This design was run with a modified .lib file in place of the original IHP SG13G2 PDK's. Gate delays, capacitances and power were changed (see the excerpt below), so these are not the results of the original IHP SG13G2. The PDK's .lef, .gds and wire RC files are unchanged.

**config.mk**
```make
export PLATFORM = ihp-sg13g2
export DESIGN_NAME = uart_ram_dump
export DESIGN_NICKNAME = d
export VERILOG_FILES = /design/src/rtl/uart_ram_dump.sv
export SDC_FILE = /design/constraint.sdc
export NUM_CORES = 1
export LEC_CHECK = 0
export BUFFER_PORTS_ARGS = -buffer_cell sg13g2_buf_2
export CAP_MARGIN = 20
export CORE_AREA = 17 17 129 132
export DETAILED_ROUTE_END_ITERATION = 8
export DIE_AREA = 0 0 146 149
export LIB_FILES = /design/modified/sg13g2_stdcell_typ_1p20V_25C.lib
export PLACE_DENSITY = 0.8
export SETUP_SLACK_MARGIN = 0.5
export SLEW_MARGIN = 10
export SYNTH_ARGS = -nofsm -noshare
export SYNTH_HDL_FRONTEND = slang
export SYNTH_SLANG_ARGS = --single-unit
```
**constraint.sdc**
```tcl
create_clock -name clk -period 1.65 [get_ports clk]
set_input_delay 0.33 -clock clk [delete_from_list [all_inputs] [get_ports clk]]
set_output_delay 0.33 -clock clk [all_outputs]
set_load 0.02 [all_outputs]
```
**src/rtl/uart_ram_dump.sv**
```systemverilog
// uart_ram_dump: streams RAM words to the UART byte handshake, LSB first.
// Define DUMP_CHECKSUM_EN to append a mod-256 sum byte after the data.
module uart_ram_dump #(
  parameter int XLEN     = 32,
  parameter int ADDR_LEN = 14
) (
  input  logic                clk,
  input  logic                rstb,
  input  logic                start,
  input  logic [ADDR_LEN-1:0] start_addr,
  input  logic [ADDR_LEN:0]   word_cnt,
  output logic                busy,
  output logic                done,
  input  logic                ram_gnt,
  output logic                ram_en,
  output logic [ADDR_LEN-1:0] ram_addr,
  input  logic [XLEN-1:0]     ram_rd_data,
  output logic                tx_valid,
  output logic [7:0]          tx_data,
  input  logic                tx_ready
);
`ifdef DUMP_CHECKSUM_EN
  typedef enum logic [2:0] {IDLE, RD, WAIT, SEND, CSUM} state_t;
  logic [7:0] csum_q;
`else
  typedef enum logic [2:0] {IDLE, RD, WAIT, SEND} state_t;
`endif
  state_t              state_q;
  logic [ADDR_LEN-1:0] addr_q;
  logic [ADDR_LEN:0]   rem_q;
  logic [XLEN-1:0]     sh_q;
  logic [1:0]          idx_q;
  logic                done_q;
  logic                xfer;
  assign xfer     = tx_valid && tx_ready;
  assign busy     = state_q != IDLE;
  assign done     = done_q;
  assign ram_en   = (state_q == RD) && ram_gnt;
  assign ram_addr = addr_q;
`ifdef DUMP_CHECKSUM_EN
  assign tx_valid = (state_q == SEND) || (state_q == CSUM);
  assign tx_data  = (state_q == CSUM) ? csum_q : sh_q[7:0];
`else
  assign tx_valid = state_q == SEND;
  assign tx_data  = sh_q[7:0];
`endif
  always_ff @(posedge clk or negedge rstb) begin
    if (!rstb) begin
      state_q <= IDLE;
      addr_q  <= '0;
      rem_q   <= '0;
      sh_q    <= '0;
      idx_q   <= '0;
      done_q  <= 1'b0;
`ifdef DUMP_CHECKSUM_EN
      csum_q  <= '0;
`endif
    end else begin
      done_q <= 1'b0;
      case (state_q)
        IDLE: if (start) begin
          addr_q <= start_addr;
          rem_q  <= word_cnt;
`ifdef DUMP_CHECKSUM_EN
          csum_q <= '0;
          state_q <= (word_cnt == '0) ? CSUM : RD;
`else
          if (word_cnt == '0) done_q <= 1'b1;
          else state_q <= RD;
`endif
        end
        RD: if (ram_gnt) state_q <= WAIT;
        WAIT: begin
          sh_q    <= ram_rd_data;
          idx_q   <= '0;
          state_q <= SEND;
        end
        SEND: if (xfer) begin
          sh_q  <= sh_q >> 8;
          idx_q <= idx_q + 2'd1;
`ifdef DUMP_CHECKSUM_EN
          csum_q <= csum_q + sh_q[7:0];
`endif
          if (idx_q == 2'd3) begin
            addr_q <= addr_q + ADDR_LEN'(1);
            rem_q  <= rem_q - (ADDR_LEN+1)'(1);
            if (rem_q == (ADDR_LEN+1)'(1)) begin
`ifdef DUMP_CHECKSUM_EN
              state_q <= CSUM;
`else
              done_q  <= 1'b1;
              state_q <= IDLE;
`endif
            end else begin
              state_q <= RD;
            end
          end
        end
`ifdef DUMP_CHECKSUM_EN
        CSUM: if (xfer) begin
          done_q  <= 1'b1;
          state_q <= IDLE;
        end
`endif
        default: state_q <= IDLE;
      endcase
    end
  end
endmodule

```
**ihp-sg13g2_excerpts/config.mk**
```make
# Excerpt of ihp-sg13g2/config.mk
# The design's config.mk overrides what is set with ?=.
export DONT_USE_CELLS += \
sg13g2_lgcp_1 \
sg13g2_sighold \
sg13g2_slgcp_1 \
sg13g2_dfrbp_2
export IO_PLACER_V ?= Metal2
export IO_PLACER_H ?= Metal3
export CORE_MARGIN ?= 17.5
export PLACE_DENSITY ?= 0.65
export MIN_ROUTING_LAYER    ?= Metal2
export MAX_ROUTING_LAYER    ?= Metal5
```
**ihp-sg13g2_excerpts/tech.lef**
```lef
# Excerpt of ihp-sg13g2/lef/sg13g2_tech.lef
LAYER Metal1
  TYPE ROUTING ;
  DIRECTION HORIZONTAL ;
  PITCH 0.42 ;
  WIDTH 0.16 ;
END Metal1
LAYER Metal2
  TYPE ROUTING ;
  DIRECTION VERTICAL ;
  PITCH 0.48 ;
  WIDTH 0.20 ;
END Metal2
LAYER Metal3
  TYPE ROUTING ;
  DIRECTION HORIZONTAL ;
  PITCH 0.42 ;
  WIDTH 0.20 ;
END Metal3
LAYER Metal4
  TYPE ROUTING ;
  DIRECTION VERTICAL ;
  PITCH 0.48 ;
  WIDTH 0.20 ;
END Metal4
LAYER Metal5
  TYPE ROUTING ;
  DIRECTION HORIZONTAL ;
  PITCH 0.42 ;
  WIDTH 0.20 ;
END Metal5
# Excerpt of ihp-sg13g2/lef/sg13g2_stdcell.lef
SITE CoreSite
  CLASS CORE ;
  SIZE 0.48 BY 3.78 ;
END CoreSite
```
**ihp-sg13g2_excerpts/setRC.tcl**
```tcl
# Excerpt of ihp-sg13g2/setRC.tcl
# Resistance in kohm and capacitance in pF, per um of wire. Final timing uses extracted values instead.
set_layer_rc -layer Metal2 -resistance 2.53519E-03 -capacitance 1.69121E-04
set_layer_rc -layer Metal3 -resistance 1.54329E-03 -capacitance 1.82832E-04
set_layer_rc -layer Metal4 -resistance 6.31424E-04 -capacitance 1.66454E-04
set_layer_rc -layer Metal5 -resistance 6.84051E-04 -capacitance 8.57431E-05
set_wire_rc -signal -resistance 2.07259E-03 -capacitance 1.73072E-04
set_wire_rc -clock -resistance 2.48603E-03 -capacitance 1.44812E-04
```
**ihp-sg13g2_excerpts/modified/cells.lib**
```liberty
/* modified .lib (not the original values) */
/* An excerpt, not the whole library; the values are the modified ones that the flow read. Cells:
   for some kinds of gate, the type with the most instances after synthesis of run 1. Some cells of
   the worst setup path after layout of run 1 are included. Delay tables are given for some arcs of
   that path, cut to the rows and columns near its slews and loads. Of an arc's conditions, only
   those that set its delay on the path are kept. Further tables are examples, with their first few
   index points only. Other cells, attributes and tables are omitted. */
/* /design/modified/sg13g2_stdcell_typ_1p20V_25C.lib (modified) */
library (sg13g2_stdcell_typ_1p20V_25C) {
  delay_model : table_lookup;
  capacitive_load_unit (1,pf);
  leakage_power_unit : "1pW";
  time_unit : "1ns";
  voltage_unit : "1V";
  nom_voltage : 1.2;
  power_lut_template (POWER_7x7ds1) {
    variable_1 : input_transition_time;
    variable_2 : total_output_net_capacitance;
  }
  lu_table_template (TIMING_DELAY_7x7ds1) {
    variable_1 : input_net_transition;
    variable_2 : total_output_net_capacitance;
  }
  power_lut_template (passive_POWER_7x1ds1) {
    variable_1 : input_transition_time;
  }
  cell (sg13g2_a21oi_1) {
    area : 9.072;
    cell_leakage_power : 85.8578;
    pin (Y) {
      direction : "output";
      function : "!((A1*A2)+B1)";
      max_capacitance : 0.3;
    }
    pin (A1) {
      direction : "input";
      capacitance : 0.00283308;
      rise_capacitance : 0.00280676;
      fall_capacitance : 0.0028594;
    }
    pin (A2) {
      direction : "input";
      capacitance : 0.00286652;
      rise_capacitance : 0.00291007;
      fall_capacitance : 0.00282297;
    }
    pin (B1) {
      direction : "input";
      capacitance : 0.00270559;
      rise_capacitance : 0.00277187;
      fall_capacitance : 0.00263932;
    }
  }
  cell (sg13g2_a22oi_1) {
    area : 10.8486;
    pin (Y) {
      direction : "output";
      function : "!((A1*A2)+(B1*B2))";
      max_capacitance : 0.3;
      timing () {
        related_pin : "A1";
        timing_sense : negative_unate;
        timing_type : combinational;
        when : "(A2 * B1)";
        cell_fall (TIMING_DELAY_7x7ds1) {
          index_1 ("0.174, 0.3294");
          index_2 ("0.001, 0.0234");
          values ( \
            "0.163993, 0.372502", \
            "0.212779, 0.473989" \
          );
        }
      }
    }
    pin (A1) {
      direction : "input";
      capacitance : 0.00291739;
      rise_capacitance : 0.00289574;
      fall_capacitance : 0.00293905;
    }
    pin (A2) {
      direction : "input";
      capacitance : 0.00290995;
      rise_capacitance : 0.00295824;
      fall_capacitance : 0.00286167;
    }
    pin (B1) {
      direction : "input";
      capacitance : 0.0028556;
      rise_capacitance : 0.00298455;
      fall_capacitance : 0.00272666;
    }
    pin (B2) {
      direction : "input";
      capacitance : 0.00283447;
      rise_capacitance : 0.00289406;
      fall_capacitance : 0.00277488;
    }
  }
  cell (sg13g2_and2_1) {
    area : 9.072;
    cell_leakage_power : 114.216;
    pin (X) {
      direction : "output";
      function : "(A*B)";
      max_capacitance : 0.3;
      timing () {
        related_pin : "A";
        timing_sense : positive_unate;
        timing_type : combinational;
        cell_rise (TIMING_DELAY_7x7ds1) {
          index_1 ("0.0186, 0.0966");
          index_2 ("0.001, 0.0234, 0.039");
          values ( \
            "0.0702754, 0.143187, 0.189512", \
            "0.104396, 0.17834, 0.224584" \
          );
        }
      }
    }
    pin (A) {
      direction : "input";
      capacitance : 0.0019832;
      rise_capacitance : 0.00198461;
      fall_capacitance : 0.00198178;
    }
    pin (B) {
      direction : "input";
      capacitance : 0.00197817;
      rise_capacitance : 0.00201981;
      fall_capacitance : 0.00193654;
    }
  }
  cell (sg13g2_buf_1) {
    area : 7.2576;
    cell_leakage_power : 52.9522;
    pin (X) {
      direction : "output";
      function : "A";
      max_capacitance : 0.3;
      timing () {
        related_pin : "A";
        timing_sense : positive_unate;
        timing_type : combinational;
        cell_rise (TIMING_DELAY_7x7ds1) {
          index_1 ("0.0186, 0.0966");
          index_2 ("0.001, 0.0234");
          values ( \
            "0.0581501, 0.134919", \
            "0.0970799, 0.174597" \
          );
        }
      }
    }
    pin (A) {
      direction : "input";
      capacitance : 0.00162964;
      rise_capacitance : 0.00165077;
      fall_capacitance : 0.00160852;
    }
  }
  cell (sg13g2_buf_2) {
    area : 9.072;
    pin (X) {
      direction : "output";
      function : "A";
      max_capacitance : 0.6;
      timing () {
        related_pin : "A";
        timing_sense : positive_unate;
        timing_type : combinational;
        cell_rise (TIMING_DELAY_7x7ds1) {
          index_1 ("0.0966, 0.174, 0.3294, 0.6408");
          index_2 ("0.001, 0.0468, 0.078");
          values ( \
            "0.109405, 0.192726, 0.243875", \
            "0.137748, 0.222802, 0.274029", \
            "0.178767, 0.268769, 0.319162", \
            "0.235096, 0.336666, 0.386531" \
          );
        }
      }
    }
    pin (A) {
      direction : "input";
      capacitance : 0.00188587;
      rise_capacitance : 0.00191736;
      fall_capacitance : 0.00185437;
    }
  }
  cell (sg13g2_dfrbpq_1) {
    area : 48.9888;
    cell_leakage_power : 474.78;
    pin (Q) {
      direction : "output";
      function : "IQ";
      max_capacitance : 0.3;
      timing () {
        related_pin : "CLK";
        timing_sense : non_unate;
        timing_type : rising_edge;
        cell_fall (TIMING_DELAY_7x7ds1) {
          index_1 ("0.0186, 0.0966, 0.174");
          index_2 ("0.0234, 0.039");
          values ( \
            "0.242577, 0.282728", \
            "0.286349, 0.326659", \
            "0.315644, 0.35591" \
          );
        }
      }
    }
    pin (CLK) {
      direction : "input";
      capacitance : 0.0026312;
      rise_capacitance : 0.00282088;
      fall_capacitance : 0.00240989;
      internal_power () {
        rise_power (passive_POWER_7x1ds1) {
          index_1 ("0.0186, 0.0966");
          values ( \
            "0.00839557, 0.00810198" \
          );
        }
      }
    }
    pin (D) {
      direction : "input";
      capacitance : 0.00134864;
      rise_capacitance : 0.00133905;
      fall_capacitance : 0.00135823;
    }
    pin (RESET_B) {
      direction : "input";
      capacitance : 0.00483233;
      rise_capacitance : 0.00484176;
      fall_capacitance : 0.00482446;
    }
    ff (IQ,IQN) {
      clear : "RESET_B'";
      clocked_on : "CLK";
      next_state : "D";
    }
  }
  cell (sg13g2_inv_1) {
    area : 5.4432;
    cell_leakage_power : 36.5419;
    pin (Y) {
      direction : "output";
      function : "!(A)";
      max_capacitance : 0.3;
      timing () {
        related_pin : "A";
        timing_sense : negative_unate;
        timing_type : combinational;
        cell_rise (TIMING_DELAY_7x7ds1) {
          index_1 ("0.0186, 0.0966, 0.174");
          index_2 ("0.001, 0.0234, 0.039");
          values ( \
            "0.0261172, 0.107819, 0.162734", \
            "0.0505884, 0.161771, 0.218874", \
            "0.0628133, 0.204508, 0.268271" \
          );
        }
      }
    }
    pin (A) {
      direction : "input";
      capacitance : 0.00209324;
      rise_capacitance : 0.00213102;
      fall_capacitance : 0.00205547;
    }
  }
  cell (sg13g2_mux2_1) {
    area : 18.144;
    cell_leakage_power : 110.853;
    pin (X) {
      direction : "output";
      function : "(!S*A0)+(S*A1)";
      max_capacitance : 0.3;
      timing () {
        related_pin : "A0";
        timing_sense : positive_unate;
        timing_type : combinational;
        cell_rise (TIMING_DELAY_7x7ds1) {
          index_1 ("0.0186, 0.0966");
          index_2 ("0.001, 0.0234, 0.039");
          values ( \
            "0.0863164, 0.163473, 0.211971", \
            "0.125117, 0.202637, 0.251241" \
          );
        }
      }
    }
    pin (A0) {
      direction : "input";
      capacitance : 0.00239127;
      rise_capacitance : 0.00242779;
      fall_capacitance : 0.00235475;
    }
    pin (A1) {
      direction : "input";
      capacitance : 0.00248076;
      rise_capacitance : 0.00251713;
      fall_capacitance : 0.0024444;
    }
    pin (S) {
      direction : "input";
      capacitance : 0.00434327;
      rise_capacitance : 0.00438307;
      fall_capacitance : 0.00430347;
    }
  }
  cell (sg13g2_nand2_1) {
    area : 7.2576;
    cell_leakage_power : 69.8712;
    pin (Y) {
      direction : "output";
      function : "!(A*B)";
      max_capacitance : 0.3;
      internal_power () {
        related_pin : "B";
        rise_power (POWER_7x7ds1) {
          index_1 ("0.0186, 0.0966");
          index_2 ("0.001, 0.0234, 0.039");
          values ( \
            "0.00184142, 0.0019807, 0.0019574", \
            "0.00169741, 0.0018522, 0.0018571" \
          );
        }
      }
    }
    pin (A) {
      direction : "input";
      capacitance : 0.00251076;
      rise_capacitance : 0.00254705;
      fall_capacitance : 0.00247447;
    }
    pin (B) {
      direction : "input";
      capacitance : 0.00259096;
      rise_capacitance : 0.00269355;
      fall_capacitance : 0.00248837;
    }
  }
  cell (sg13g2_nand3_1) {
    area : 9.072;
    pin (Y) {
      direction : "output";
      function : "!(A*B*C)";
      max_capacitance : 0.3;
      timing () {
        related_pin : "C";
        timing_sense : negative_unate;
        timing_type : combinational;
        cell_fall (TIMING_DELAY_7x7ds1) {
          index_1 ("0.0186, 0.0966");
          index_2 ("0.001, 0.0234");
          values ( \
            "0.078297, 0.263743", \
            "0.113563, 0.306555" \
          );
        }
      }
    }
    pin (A) {
      direction : "input";
      capacitance : 0.0025054;
      rise_capacitance : 0.00253669;
      fall_capacitance : 0.00247411;
    }
    pin (B) {
      direction : "input";
      capacitance : 0.00261826;
      rise_capacitance : 0.00270997;
      fall_capacitance : 0.00252654;
    }
    pin (C) {
      direction : "input";
      capacitance : 0.00259188;
      rise_capacitance : 0.00269722;
      fall_capacitance : 0.00248654;
    }
  }
  cell (sg13g2_nor2_1) {
    area : 7.2576;
    cell_leakage_power : 36.4863;
    pin (Y) {
      direction : "output";
      function : "!(A+B)";
      max_capacitance : 0.3;
    }
    pin (A) {
      direction : "input";
      capacitance : 0.00246295;
      rise_capacitance : 0.00243987;
      fall_capacitance : 0.00248604;
    }
    pin (B) {
      direction : "input";
      capacitance : 0.00236444;
      rise_capacitance : 0.00242414;
      fall_capacitance : 0.00230473;
    }
  }
  cell (sg13g2_nor4_2) {
    area : 21.7728;
    pin (Y) {
      direction : "output";
      function : "!(A+B+C+D)";
      max_capacitance : 0.6;
      timing () {
        related_pin : "D";
        timing_sense : negative_unate;
        timing_type : combinational;
        cell_rise (TIMING_DELAY_7x7ds1) {
          index_1 ("0.0966, 0.174");
          index_2 ("0.001, 0.0468");
          values ( \
            "0.0882679, 0.372842", \
            "0.106498, 0.400693" \
          );
        }
      }
    }
    pin (A) {
      direction : "input";
      capacitance : 0.00466469;
      rise_capacitance : 0.0046108;
      fall_capacitance : 0.00471857;
    }
    pin (B) {
      direction : "input";
      capacitance : 0.0046309;
      rise_capacitance : 0.00461685;
      fall_capacitance : 0.00464495;
    }
    pin (C) {
      direction : "input";
      capacitance : 0.00459437;
      rise_capacitance : 0.00461712;
      fall_capacitance : 0.00457162;
    }
    pin (D) {
      direction : "input";
      capacitance : 0.00448252;
      rise_capacitance : 0.00463213;
      fall_capacitance : 0.0043329;
    }
  }
  cell (sg13g2_o21ai_1) {
    area : 9.072;
    cell_leakage_power : 86.1152;
    pin (Y) {
      direction : "output";
      function : "!((A1+A2)*B1)";
      max_capacitance : 0.3;
      timing () {
        related_pin : "A2";
        timing_sense : negative_unate;
        timing_type : combinational;
        cell_rise (TIMING_DELAY_7x7ds1) {
          index_1 ("0.0966, 0.174");
          index_2 ("0.001, 0.0234, 0.039");
          values ( \
            "0.143273, 0.410747, 0.586337", \
            "0.176923, 0.467476, 0.64378" \
          );
        }
      }
      internal_power () {
        related_pin : "B1";
        rise_power (POWER_7x7ds1) {
          index_1 ("0.0186, 0.0966, 0.174");
          index_2 ("0.001, 0.0234");
          values ( \
            "0.00119104, 0.00155222", \
            "0.00108318, 0.00138622", \
            "0.00118746, 0.00128449" \
          );
        }
      }
    }
    pin (A1) {
      direction : "input";
      capacitance : 0.00296696;
      rise_capacitance : 0.00304848;
      fall_capacitance : 0.00288545;
    }
    pin (A2) {
      direction : "input";
      capacitance : 0.00293973;
      rise_capacitance : 0.00310424;
      fall_capacitance : 0.00277522;
    }
    pin (B1) {
      direction : "input";
      capacitance : 0.00282447;
      rise_capacitance : 0.00290367;
      fall_capacitance : 0.00274528;
    }
  }
  cell (sg13g2_or2_1) {
    area : 9.072;
    cell_leakage_power : 75.8307;
    pin (X) {
      direction : "output";
      function : "(A+B)";
      max_capacitance : 0.3;
      timing () {
        related_pin : "A";
        timing_sense : positive_unate;
        timing_type : combinational;
        cell_rise (TIMING_DELAY_7x7ds1) {
          index_1 ("0.0186, 0.0966, 0.174");
          index_2 ("0.001, 0.0234, 0.039");
          values ( \
            "0.0704584, 0.152926, 0.207217", \
            "0.116913, 0.200035, 0.254393", \
            "0.146871, 0.23108, 0.285386" \
          );
        }
      }
    }
    pin (A) {
      direction : "input";
      capacitance : 0.00237;
      rise_capacitance : 0.00236093;
      fall_capacitance : 0.00237906;
    }
    pin (B) {
      direction : "input";
      capacitance : 0.00220524;
      rise_capacitance : 0.002255;
      fall_capacitance : 0.00215546;
    }
  }
}
```
(results with the modified .lib)
### Word level (Yosys, flattened, before mapping)

Cells that the tools add are included.

* register bits: 67
* latch bits: 0
* memory bits (writable): 0
* ROM bits: 0
* bits of input ports: 66
* output and inout bits: 26
* word-level logic and storage cells: 54
* memories kept: 0

* $add $sub $neg: 3
* multipliers: 0
* divide/modulo/power cells: 0
* $lt $le $gt $ge: 0
* equal/unequal tests: 10
* shifts and indexed selects: 0
* muxes and demuxes: 25
* bitwise logic cells: 0
* reductions and logical operators: 10

Operator list (number)
* 32-bit one-hot mux with 2 select lines: 1
* 15-bit 2-to-1 mux: 3
* 14-bit 2-to-1 mux: 3
* 32-bit 2-to-1 mux: 1
* 15-bit one-hot mux with 2 select lines: 1
* 14-bit one-hot mux with 2 select lines: 1
* 15-bit by 1-bit == test with 1-bit output (second input constant): 1
* 15-bit logical NOT: 1
* 3-bit 2-to-1 mux: 5
* 15-bit by 1-bit subtractor with 15-bit output (second input constant): 1
* 14-bit by 1-bit adder with 14-bit output (second input constant): 1
* 3-bit one-hot mux with 4 select lines: 1
* 3-bit by 2-bit == test with 1-bit output (second input constant): 2
* 1-bit 2-to-1 mux: 6
* 2-bit != test (second input constant): 3
* 5-bit AND reduction: 1
* 2-bit by 1-bit != test with 1-bit output (second input constant): 2
* 2-bit one-hot mux with 2 select lines: 1
* 4-bit AND reduction: 1
* 2-bit nonzero test: 2
* 3-bit by 1-bit == test with 1-bit output (second input constant): 1
* 3-bit logical NOT: 1
* 3-bit nonzero test: 1
* 2-bit by 1-bit adder with 2-bit output (second input constant): 1
* 5 further kinds: 6

### Longest topological paths before layout

Gate-level depths: netlist of run 1.

* word-level depth: 5
* mapped depth: 8
* mapped depth without buffers: 5

### Least setup slack after synthesis of run 1

No wires, ideal clock.

* kind: reg2reg
* start point: register addr_q[1] (netlist: ram_addr[1])
* end point: register addr_q[11] (netlist: ram_addr[11])
* library setup time: 140 ps
* arrival time: 1232 ps
* data required time: 1510 ps
* slack: 278 ps
* stages on the path, launching flop included: 6
* buffers on the path: 1
* clock period less this slack: 1372 ps
* cell sequence: dfrbpq_1 > and4_1 > buf_2 > nand4_1 > o21ai_1 > and4_1

* word-level cells in the longest chain between the ends: 4

RTL lines
* start, declared: line 29 `logic [ADDR_LEN-1:0] addr_q;`
* start signal, assigned: line 62 `addr_q <= start_addr;`
* start signal, assigned: line 85 `addr_q <= addr_q + ADDR_LEN'(1);`
* 14-bit by 1-bit adder with 14-bit output: line 85
* 14-bit 2-to-1 mux: line 84 `if (idx_q == 2'd3) begin`
* 14-bit 2-to-1 mux: line 78 `SEND: if (xfer) begin`
* 14-bit one-hot mux with 2 select lines: line 60 `case (state_q)`

Every way passes these cells. The select of a mux whose other input is x is not followed.
A chain may end at the register's enable or synchronous reset.

### Worst setup path after layout of run 1

* start point: register rem_q[8]
* end point: register rem_q[13]

* word-level cells in the longest chain between the ends: 4

RTL lines
* start, declared: line 30 `logic [ADDR_LEN:0] rem_q;`
* start signal, assigned: line 63 `rem_q <= word_cnt;`
* start signal, assigned: line 86 `rem_q <= rem_q - (ADDR_LEN+1)'(1);`
* 15-bit by 1-bit subtractor with 15-bit output: line 86
* 15-bit 2-to-1 mux: line 84
* 15-bit 2-to-1 mux: line 78
* 15-bit one-hot mux with 2 select lines: line 60

Every way passes these cells. The select of a mux whose other input is x is not followed.

### Cells and area after synthesis of run 1, for the excerpt's cell types

Instances and area
* dfrbpq_1: number 66, area of all instances 3233.3 um^2
* o21ai_1: number 57, area of all instances 517.1 um^2
* nand2_1: number 44, area of all instances 319.3 um^2
* a21oi_1: number 34, area of all instances 308.4 um^2
* and2_1: number 32, area of all instances 290.3 um^2
* inv_1: number 32, area of all instances 174.2 um^2
* a22oi_1: number 31, area of all instances 336.3 um^2
* buf_1: number 22, area of all instances 159.7 um^2
* nor2_1: number 22, area of all instances 159.7 um^2
* nand3_1: number 14, area of all instances 127.0 um^2
* buf_2: number 12, area of all instances 108.9 um^2
* or2_1: number 5, area of all instances 45.4 um^2
* nor4_2: number 3, area of all instances 65.3 um^2
* mux2_1: number 1, area of all instances 18.1 um^2
* other types (14): number 71, area of all instances 840.1 um^2
* all cells: number 446, area of all instances 6703.0 um^2

### Cell delays on the worst setup path of the routed design of run 1

Loads are pin plus wire capacitance. Wire resistance can move a delay away from a plain table lookup.

* kind: reg2reg
* clock arrival at the launching flip-flop: 0.3586 ns

Arc by arc
* dfrbpq_1: pins CLK to Q, edges rise to fall, input wire delay 0.0000 ns, input slew 0.0386 ns, output load 0.0322 pF, cell delay 0.2762 ns
* nor4_2: pins D to Y, edges fall to rise, input wire delay 0.0007 ns, input slew 0.1209 ns, output load 0.0171 pF, cell delay 0.1952 ns
* buf_2: pins A to X, edges rise to rise, input wire delay 0.0002 ns, input slew 0.2070 ns, output load 0.0170 pF, cell delay 0.1764 ns
* buf_1: pins A to X, edges rise to rise, input wire delay 0.0002 ns, input slew 0.0595 ns, output load 0.0057 pF, cell delay 0.0948 ns
* nand3_1: pins C to Y, edges rise to fall, input wire delay 0.0001 ns, input slew 0.0394 ns, output load 0.0056 pF, cell delay 0.1265 ns
* o21ai_1: pins A2 to Y, edges fall to rise, input wire delay 0.0001 ns, input slew 0.1124 ns, output load 0.0114 pF, cell delay 0.2771 ns
* a22oi_1: pins A1 to Y, edges rise to fall, input wire delay 0.0002 ns, input slew 0.2462 ns, output load 0.0089 pF, cell delay 0.2684 ns

* arrival time: 1.7746 ns
* data required time: 1.8111 ns
* slack: 0.0365 ns

(results with the modified .lib)
==> reports/summary.txt, run 1 <==
Status: finished, violations left
Failing checks: max-fanout violations
Req. time, crit path: 1.81 ns
CTS Buffer Depth: 2
Internal: 4510 uW
Synth Cell Area: 6700 um2
Final ANT Viol Nets: 0
Die X: 146 um
Initial antenna violation count: 0
Commonest cells post-synth: 66 x dfrbpq_1, 57 x o21ai_1, 44 x nand2_1
Crit Path Category: reg2reg
Flop pwr share: 36.3%
Share of layout cells above drive strength 1: 39.9%
Filler cells: 331
Maxcap violations: 0
Most frequent cell after synthesis: dfrbpq_1
Root Driver: buf_4
Pins over their fanout limit: 1
Period utilisation layout: 97.8%
Port-buffer cells: 91
RSZ-0062 raised after global routing: true
Rel. slew slack: 87.3%
Placed Instances: 563
CP arrival: 1.77 ns
Io pins: 92
Antenna diodes: 0
Crit Path Max Fanout: 6
Fmax: 620 MHz
DRC violations left: 0
Routed length per instance: 33.3 um
CTS tree: built
Final clock skew: 0.00740 ns
Layout Nets: 731
Mapped Cells: 446
Initial DRC Count: 670
Final Critical Period: 1.61 ns
Via count: 4,878
Syn-to-layout area delta: 58.1%
Syn Nets: 512
Peak VDD IR: 0.0116 V
Sw power: 2650 uW
Metal2 WL: 10,800 um
Largest net degree at the start of global routing: 17
Clock latency on the worst-skew pair: 0.36 ns
N_taps: 0
Slowest CP cell: dfrbpq_1
GPL Wtd Cong: 0.503
Global route overflow: 0
Final Non-Filler Cells: 677
Critical path's largest stage delay: 0.28 ns
Die height: 149 um
Total GRT Usage: 11.2%
Clock network power share: 16.1%
Core Footprint: 12,200 um2
Metal4 Wirelength: 3250 um
Yosys top cell area share: 48.2%
Static Leakage: 0.138 uW
Library cells used by synthesis: 28
Final setup fails: 0
Switching Share: 37.1%
Starting density of the core: 54.9%
Most used flip-flop cell after synthesis: dfrbpq_1
CP Launch Type: flip-flop
Number of global-route vias before repair: 4,202
Number of H-tree levels: 4
First-pass GRT wire length: 27,500 um
Area contributors post-synth: dfrbpq_1 48%, o21ai_1 7.7%, a22oi_1 5.0%, nand2_1 4.8%, a21oi_1 4.6%
CTS Buf Count: 17
Clock transition at the registers of the reported paths: 0.04 ns
Seq/Total Area, Yosys: 48.2%
Pwr dens: 676 nW/um2
Vias per cell: 7.21
Die area: 21,800 um2
Crit end category: flip-flop
Actual slew at the worst max-slew pin: 0.317 ns
Hold Crit Class: in2reg
Avg Cell Area, Syn: 15.0 um2
DR WL Metal3: 8480 um
Post-route cell area: 10,600 um2
Final Total Pwr: 7160 uW
Synth Warn #: 1
Utilization after layout: 86.8%
Final Hold Viols: 0
Clk sink count: 66
Detailed-route wire length: 22,600 um
Count of TritonRoute iterations in the first routing pass: 5
Seq cells post-synth: 66
Row count: 29
Final HPWL DP: 11,400 um
Worst-path cell chain: nor4_2, buf_2, buf_1, nand3_1, o21ai_1, a22oi_1
Setup TNS: 0 ns
Placed standard-cell area: 7690 um2
Final slew viol count: 0
Comb pwr share: 47.6%
Area leader, netlist: dfrbpq_1
## registers in the layout (all words and copies together) (netlist names)
signal / flops
done: 1
state_q: 2
rem_q: 15
idx_q: 2
sh_q: 32
ram_addr: 14
## stage by stage
step                hold WS (ns)  setup slack [ns]
floorplan                  0.329             0.385
finish                     0.238            0.0365
detailed placement         0.351            0.0713
global placement           0.342             0.163
CTS                        0.237             0.292
global route               0.219           0.00748
## cell families (layout without fill, tap and decap cells)
group / after synthesis / count (layout) / share of synthesized area [%]
simple gates: 172 / 172 / 23.6
compound gates: 136 / 136 / 20.1
buf+inv: 71 / 302 / 7.82
flops: 66 / 66 / 48.2
mux: 1 / 1 / 0.271
## worst max-delay path, delay by kind of cell (launching register included)
| kind | cells | cell delay (ns) |
|---|---|---|
| compound gates | 2 | 0.55 |
| buf+inv | 2 | 0.27 |
| flops | 1 | 0.28 |
| simple gates | 2 | 0.33 |
## placed cells by master (no fill, tap or decap), types with 2 or more instances in the layout
master / netlist / routed
dfrbpq_2: 0 / 21
and3_1: 2 / 2
nor2_1: 22 / 19
buf_8: 1 / 48
dfrbpq_1: 66 / 45
nand3_1: 14 / 14
nand4_1: 16 / 16
buf_2: 12 / 109
and4_1: 5 / 4
a21oi_1: 34 / 24
and2_1: 32 / 32
nor2_2: 0 / 3
a221oi_1: 3 / 3
inv_1: 32 / 28
buf_16: 0 / 25
buf_4: 4 / 16
a22oi_1: 31 / 31
nand2b_1: 10 / 10
o21ai_1: 57 / 57
inv_4: 0 / 2
nor3_1: 5 / 4
or2_1: 5 / 5
nor4_2: 3 / 4
buf_1: 22 / 72
a21oi_2: 0 / 10
nand2_1: 44 / 17
inv_2: 0 / 2
nor4_1: 8 / 7
or4_1: 3 / 3
nand2_2: 1 / 28
a21o_1: 11 / 11
## power by group through the flow
| stage | logic [uW] | registers [uW] | clock network [uW] |
|---|---|---|---|
| final | 3410 | 2600 | 1150 |
| after global routing | 3650 | 2640 | 1220 |
| after CTS | 2380 | 2510 | 1130 |
| after detailed placement | 1800 | 2580 | 0 |
| after global placement | 1730 | 2560 | 0 |
| after floorplan | 1280 | 2540 | 0 |
## path summary, 6_finish.rpt
path                            startpoint  cells after the start  slack, ns        end
setup / recovery                  rem_q[8]                      6       0.04  rem_q[13]
hold / removal             ram_rd_data[27]                      3       0.24   sh_q[27]
setup reg to reg                  rem_q[8]                      6       0.04  rem_q[13]
hold reg to reg                    sh_q[3]                      2       0.36    sh_q[3]
max in group asynchronous             rstb                      3       0.78    sh_q[0]
min in group asynchronous             rstb                      1       0.26   rem_q[7]
## timing repair
item | 4_1_cts | 5_1_grt
setup endpoints to repair | 67 | 77
gates resized for setup | 110 | 118
gates cloned | 0 | 0
pin swaps | 47 | 31
setup buffers | 59 | 24
hold buffers | 0 | 0
## routing by layer
metal	track usage [%]	part of all wire [%]	up-vias
Metal5	0	0.25	-
Metal4	0.889	14	15
Metal3	15.5	38	483
Metal2	30.6	48	2309
Metal1	-	-	2071
## final cells by class
cell class / instances / area [um2] / area share, %
repair buffers: 239 / 3410 / 32.2
clock buffers: 31 / 595 / 5.61
flip-flops and latches: 66 / 3270 / 30.9
inverters: 32 / 189 / 1.78
multi-input cells: 309 / 3130 / 29.5
Power figures use the tool's default switching activity.
==> run 2, diff against run 1 <==
--- a/config.mk
+++ b/config.mk
@@ -12,6 +12,7 @@
 export DIE_AREA = 0 0 146 149
 export LIB_FILES = /design/modified/sg13g2_stdcell_typ_1p20V_25C.lib
 export PLACE_DENSITY = 0.8
+export RECOVER_POWER = 50
 export SETUP_SLACK_MARGIN = 0.5
 export SLEW_MARGIN = 10
 export SYNTH_ARGS = -nofsm -noshare
(results with the modified .lib)
==> reports/summary.txt, run 2 (same netlist as run 1, synthesis figures left out) <==
Final ANT Viol Nets: 0 (unchanged)
Root Driver: buf_4 (unchanged)
Clock latency on the worst-skew pair: 0.36 ns (about the same)
Final slew viol count: 0 (unchanged)
Number of global-route vias before repair: 4,202 (unchanged)
Final clock skew: 0.00543 ns (was 0.00740 ns)
CP startpoint: rem_q[8] (unchanged)
First-pass GRT wire length: 27,500 um (unchanged)
Fmax: 619 MHz (was 620 MHz)
Die X: 146 um (unchanged)
Crit Path Max Fanout: 6 (unchanged)
Final Hold Viols: 0 (unchanged)
Placed Instances: 563 (unchanged)
CTS Buffer Depth: 2 (unchanged)
Via count: 4,904 (was 4,878)
GPL Wtd Cong: 0.503 (unchanged)
Final HPWL DP: 11,400 um (unchanged)
Most common cell after layout, fill and taps aside: buf_2 (unchanged)
Utilization after layout: 86.6% (was 86.8%)
Flop pwr share: 36.4% (was 36.3%)
Switching Share: 37.2% (was 37.1%)
CTS tree: built (unchanged)
Critical path's largest stage delay: 0.28 ns (about the same)
Routed length per instance: 33.3 um (unchanged)
RSZ-0062 raised after global routing: true (unchanged)
Die area: 21,800 um2 (unchanged)
Post-route cell area: 10,600 um2 (about the same)
Slowest CP cell: dfrbpq_1 (unchanged)
CP Launch Type: flip-flop (unchanged)
Placed standard-cell area: 7690 um2 (unchanged)
Clk sink count: 66 (unchanged)
Most frequent cells in the layout: 94 x buf_2, 87 x buf_1, 57 x o21ai_1 (was 109 x buf_2, 72 x buf_1, 57 x o21ai_1)
Largest Register: sh_q (unchanged)
Final Critical Period: 1.61 ns (about the same)
N_taps: 0 (unchanged)
Worst-path cell chain: nor4_2, buf_2, buf_1, nand3_1, o21ai_1, a22oi_1 (unchanged)
Syn-to-layout area delta: 57.7% (was 58.1%)
Total GRT Usage: 11.2% (unchanged)
Status: finished, violations left (unchanged)
WHS: 0.242 ns (was 0.238 ns)
Starting density of the core: 54.9% (unchanged)
Vias per cell: 7.24 (was 7.21)
Failing checks: max-fanout violations (unchanged)
Crit end category: flip-flop (unchanged)
Port-buffer cells: 91 (unchanged)
Die height: 149 um (unchanged)
Pins over their fanout limit: 1 (unchanged)
Final Non-Filler Cells: 677 (unchanged)
DR WL Metal3: 8540 um (was 8480 um)
Peak VDD IR: 0.0116 V (about the same)
Number of H-tree levels: 4 (unchanged)
Clock network power share: 16.2% (was 16.1%)
Share of layout cells above drive strength 1: 37.7% (was 39.9%)
CP arrival: 1.78 ns (was 1.77 ns)
Core Footprint: 12,200 um2 (unchanged)
Largest net degree at the start of global routing: 17 (unchanged)
Count of TritonRoute iterations in the first routing pass: 7 (was 5)
Static Leakage: 0.138 uW (about the same)
Hold Crit Class: in2reg (unchanged)
Metal2 WL: 10,700 um (was 10,800 um)
Layout Nets: 731 (unchanged)
Comb pwr share: 47.4% (was 47.6%)
Clock transition at the registers of the reported paths: 0.04 ns (about the same)
Io pins: 92 (unchanged)
Initial antenna violation count: 0 (unchanged)
Internal: 4490 uW (was 4510 uW)
Actual slew at the worst max-slew pin: 0.311 ns (was 0.317 ns)
Global route overflow: 0 (unchanged)
CTS Buf Count: 17 (unchanged)
Final setup fails: 0 (unchanged)
DRC violations left: 0 (unchanged)
Setup TNS: 0 ns (unchanged)
Req. time, crit path: 1.81 ns (about the same)
Initial DRC Count: 685 (was 670)
Crit Path Category: reg2reg (unchanged)
Reg-to-reg critical path startpoint: rem_q[8] (unchanged)
Sw power: 2650 uW (about the same)
Hold path start: ram_rd_data[27] (unchanged)
Antenna diodes: 0 (unchanged)
Detailed-route wire length: 22,600 um (unchanged)
Rel. slew slack: 87.6% (was 87.3%)
Maxcap violations: 0 (unchanged)
Period utilisation layout: 97.9% (was 97.8%)
Row count: 29 (unchanged)
Metal4 Wirelength: 3330 um (was 3250 um)
Max reg flops: 32 (unchanged)
Pwr dens: 676 nW/um2 (about the same)
==> run 2: cell types whose count changed in the layout (fill, tap and decap cells not counted) <==
cell,before,now
buf_1,72,87
buf_2,109,94
==> run 2: through the flow <==
stage / setup WS (ns) / total power, uW
finish: 0.0350 / 7150
global route: 0.00748 / 7500
CTS: 0.292 / 6020
detailed placement: 0.0713 / 4380
global placement: 0.163 / 4290
floorplan: 0.385 / 3830
==> run 2: per-layer routing <==
metal | GRT usage [%] | share of wire [%]
Metal5 | 0 | 0.084
Metal4 | 0.889 | 15
Metal2 | 30.6 | 47
Metal3 | 15.5 | 38
==> run 2: worst paths after layout <==
path	to	slack, ns	cells past startpoint
setup / recovery	rem_q[13]	0.04	6
hold / removal	sh_q[27]	0.24	3
setup reg to reg	rem_q[13]	0.04	6
hold reg to reg	sh_q[3]	0.36	2
max in group asynchronous	sh_q[21]	0.66	3
min in group asynchronous	rem_q[7]	0.36	1
==> run 2: timing repair <==
action | CTS | global route
hold buffers | 0 | 0
endpoints found under the setup margin | 67 | 77
setup buffers | 59 | 24
pin swaps | 47 | 31
cloned | 0 | 0
gates resized for setup | 110 | 118
==> run 2: critical path, delay by kind of cell (launching register included) <==
family	cells	cell delay [ns]
and+or+nand+nor	2	0.33
AOI/OAI and AO/OA	2	0.54
DFF	1	0.28
buffers and inverters	2	0.27
==> run 2: layout make-up <==
class                   count  area [um2]
flip-flops and latches     66        3270
fillers                   336        1630
clock buffers              31         595
multi-input cells         309        3130
repair buffers            239        3390
inverters                  32         189
==> run 2: power by group through the flow <==
stage | Sequential, uW | Combinational (uW) | Clock, uW
after global routing | 2640 | 3630 | 1220
after detailed placement | 2580 | 1800 | 0
after CTS | 2510 | 2380 | 1130
final | 2600 | 3390 | 1160
after floorplan | 2540 | 1280 | 0
after global placement | 2560 | 1730 | 0
==> run 3, diff against run 2 <==
--- a/config.mk
+++ b/config.mk
@@ -5,13 +5,14 @@
 export SDC_FILE = /design/constraint.sdc
 export NUM_CORES = 1
 export LEC_CHECK = 0
-export BUFFER_PORTS_ARGS = -buffer_cell sg13g2_buf_2
 export CAP_MARGIN = 20
 export CORE_AREA = 17 17 129 132
 export DETAILED_ROUTE_END_ITERATION = 8
 export DIE_AREA = 0 0 146 149
+export DONT_BUFFER_PORTS = 1
+export HOLD_SLACK_MARGIN = 0.08
 export LIB_FILES = /design/modified/sg13g2_stdcell_typ_1p20V_25C.lib
-export PLACE_DENSITY = 0.8
+export PLACE_DENSITY = 0.71
 export RECOVER_POWER = 50
 export SETUP_SLACK_MARGIN = 0.5
 export SLEW_MARGIN = 10
(results with the modified .lib)
==> reports/summary.txt, run 3 (same netlist as run 1, synthesis figures left out) <==
Status: finished, violations left (unchanged)
Failing checks: max-fanout violations (unchanged)
Crit Path Max Fanout: 5 (was 6)
Largest net degree at the start of global routing: 67 (was 17)
CTS Buffer Depth: 2 (unchanged)
Utilization after layout: 75.3% (was 86.6%)
N_taps: 0 (unchanged)
Root Driver: buf_4 (unchanged)
Metal2 WL: 8340 um (was 10,700 um)
Die height: 149 um (unchanged)
Count of TritonRoute iterations in the first routing pass: 4 (was 7)
DR WL Metal3: 6940 um (was 8540 um)
Crit end category: flip-flop (unchanged)
Critical path's largest stage delay: 0.33 ns (was 0.28 ns)
CTS Buf Count: 17 (unchanged)
Final clock skew: 0.00570 ns (was 0.00543 ns)
Final HPWL DP: 10,100 um (was 11,400 um)
Number of H-tree levels: 4 (unchanged)
Hold Crit Class: in2async (was in2reg)
Final slew viol count: 0 (unchanged)
CP Launch Type: flip-flop (unchanged)
Die X: 146 um (unchanged)
Number of global-route vias before repair: 3,537 (was 4,202)
WP buf/inv: 1 (was 2)
Metal4 Wirelength: 880 um (was 3330 um)
CP arrival: 1.63 ns (was 1.78 ns)
Final ANT Viol Nets: 0 (unchanged)
Total GRT Usage: 9.76% (was 11.2%)
DRC violations left: 0 (unchanged)
Worst-path cell chain: and4_2, buf_1, nand4_1, a21o_1, a22oi_1 (was nor4_2, buf_2, buf_1, nand3_1, o21ai_1, a22oi_1)
Rel. slew slack: 89.6% (was 87.6%)
Row count: 29 (unchanged)
Die area: 21,800 um2 (unchanged)
WHS: 0.0958 ns (was 0.242 ns)
Clock latency on the worst-skew pair: 0.36 ns (about the same)
Share of layout cells above drive strength 1: 28.9% (was 37.7%)
First-pass GRT wire length: 23,700 um (was 27,500 um)
Slowest CP cell: dfrbpq_1 (unchanged)
CTS tree: built (unchanged)
Static Leakage: 0.160 uW (was 0.138 uW)
Setup TNS: 0 ns (unchanged)
GPL Wtd Cong: 0.519 (was 0.503)
Core Footprint: 12,200 um2 (unchanged)
Global route overflow: 0 (unchanged)
CP top delay family: simple AND/OR/NAND/NOR gates (was compound AO/OA/AOI/OAI gates)
Final setup fails: 0 (unchanged)
Req. time, crit path: 1.84 ns (was 1.81 ns)
Fmax: 691 MHz (was 619 MHz)
Most frequent cells in the layout: 57 x o21ai_1, 56 x buf_1, 55 x buf_8 (was 94 x buf_2, 87 x buf_1, 57 x o21ai_1)
RSZ-0062 raised after global routing: true (unchanged)
Period utilisation layout: 87.7% (was 97.9%)
Crit Path Category: reg2reg (unchanged)
Largest Register: sh_q (unchanged)
Antenna diodes: 0 (unchanged)
Most common cell after layout, fill and taps aside: o21ai_1 (was buf_2)
Detailed-route wire length: 16,200 um (was 22,600 um)
Initial DRC Count: 261 (was 685)
Port-buffer cells: 0 (was 91)
Initial antenna violation count: 0 (unchanged)
Final Critical Period: 1.45 ns (was 1.61 ns)
Io pins: 92 (unchanged)
Pwr dens: 705 nW/um2 (was 676 nW/um2)
Max reg flops: 32 (unchanged)
Clk sink count: 66 (unchanged)
Maxcap violations: 0 (unchanged)
Pins over their fanout limit: 1 (unchanged)
Actual slew at the worst max-slew pin: 0.261 ns (was 0.311 ns)
Syn-to-layout area delta: 37.2% (was 57.7%)
Clock transition at the registers of the reported paths: 0.04 ns (about the same)
Layout Nets: 621 (was 731)
Final Hold Viols: 0 (unchanged)
Peak VDD IR: 0.00768 V (was 0.0116 V)
Routed length per instance: 28.6 um (was 33.3 um)
Via count: 3,751 (was 4,904)
Vias per cell: 6.62 (was 7.24)
Starting density of the core: 54.9% (unchanged)
-- run 3: routing by layer --
| metal | share of wire [%] | vias to the layer above | GRT usage, % |
|---|---|---|---|
| Metal1 | - | 1848 | - |
| Metal3 | 43 | 162 | 15.1 |
| Metal4 | 5.4 | 8 | 0.0867 |
| Metal5 | 0.24 | - | 0 |
| Metal2 | 51 | 1733 | 25.3 |
-- run 3: path summary, 6_finish.rpt --
| kind | end | depth (start not counted) | startpoint | slack, ns |
|---|---|---|---|---|
| worst max-delay path | ram_addr[13] | 5 | ram_addr[2] | 0.20 |
| worst max register to register | ram_addr[13] | 5 | ram_addr[2] | 0.20 |
| max in group asynchronous | rem_q[8] | 1 | rstb | 1.00 |
| min in group clk | idx_q[1] | 2 | tx_ready | 0.15 |
| worst min-delay path | rem_q[4] | 0 | rstb | 0.1 |
| worst min register to register | sh_q[8] | 2 | sh_q[8] | 0.36 |
-- run 3: report_power, final --
part | internal [uW] | total [uW] | switching, uW
Combinational | 1310 | 2660 | 1350
Clock | 670 | 1120 | 450
Sequential | 2290 | 2710 | 423
-- run 3: stage by stage --
| step | power, uW | cells | setup slack (ns) | cell area, um2 |
|---|---|---|---|---|
| 6_report | 6490 | 567 | 0.203 | 9200 |
| 3_5_place_dp | 4200 | 458 | 0.132 | 6760 |
| 2_1_floorplan | 3830 | 446 | 0.385 | 6850 |
| 3_3_place_gp | 4140 | 458 | 0.174 | 6760 |
| 4_1_cts | 5940 | 538 | 0.302 | 8400 |
| 5_1_grt | 6910 | 567 | 0.133 | 9200 |
-- run 3: layout make-up --
cell class	instances	area [um2]
Sequential cell	66	3260
Clock buffer	31	595
Timing Repair Buffer	129	1990
Inverter	32	198
Fill cell	476	3010
Multi-Input combinational cell	309	3160
-- run 3: timing repair --
action / in CTS / in global routing
setup buffers: 49 / 27
pin swaps: 52 / 58
endpoints found under the hold margin: 0 / 5
setup endpoints to repair: 67 / 69
resized for setup: 121 / 65
hold buffers: 0 / 2
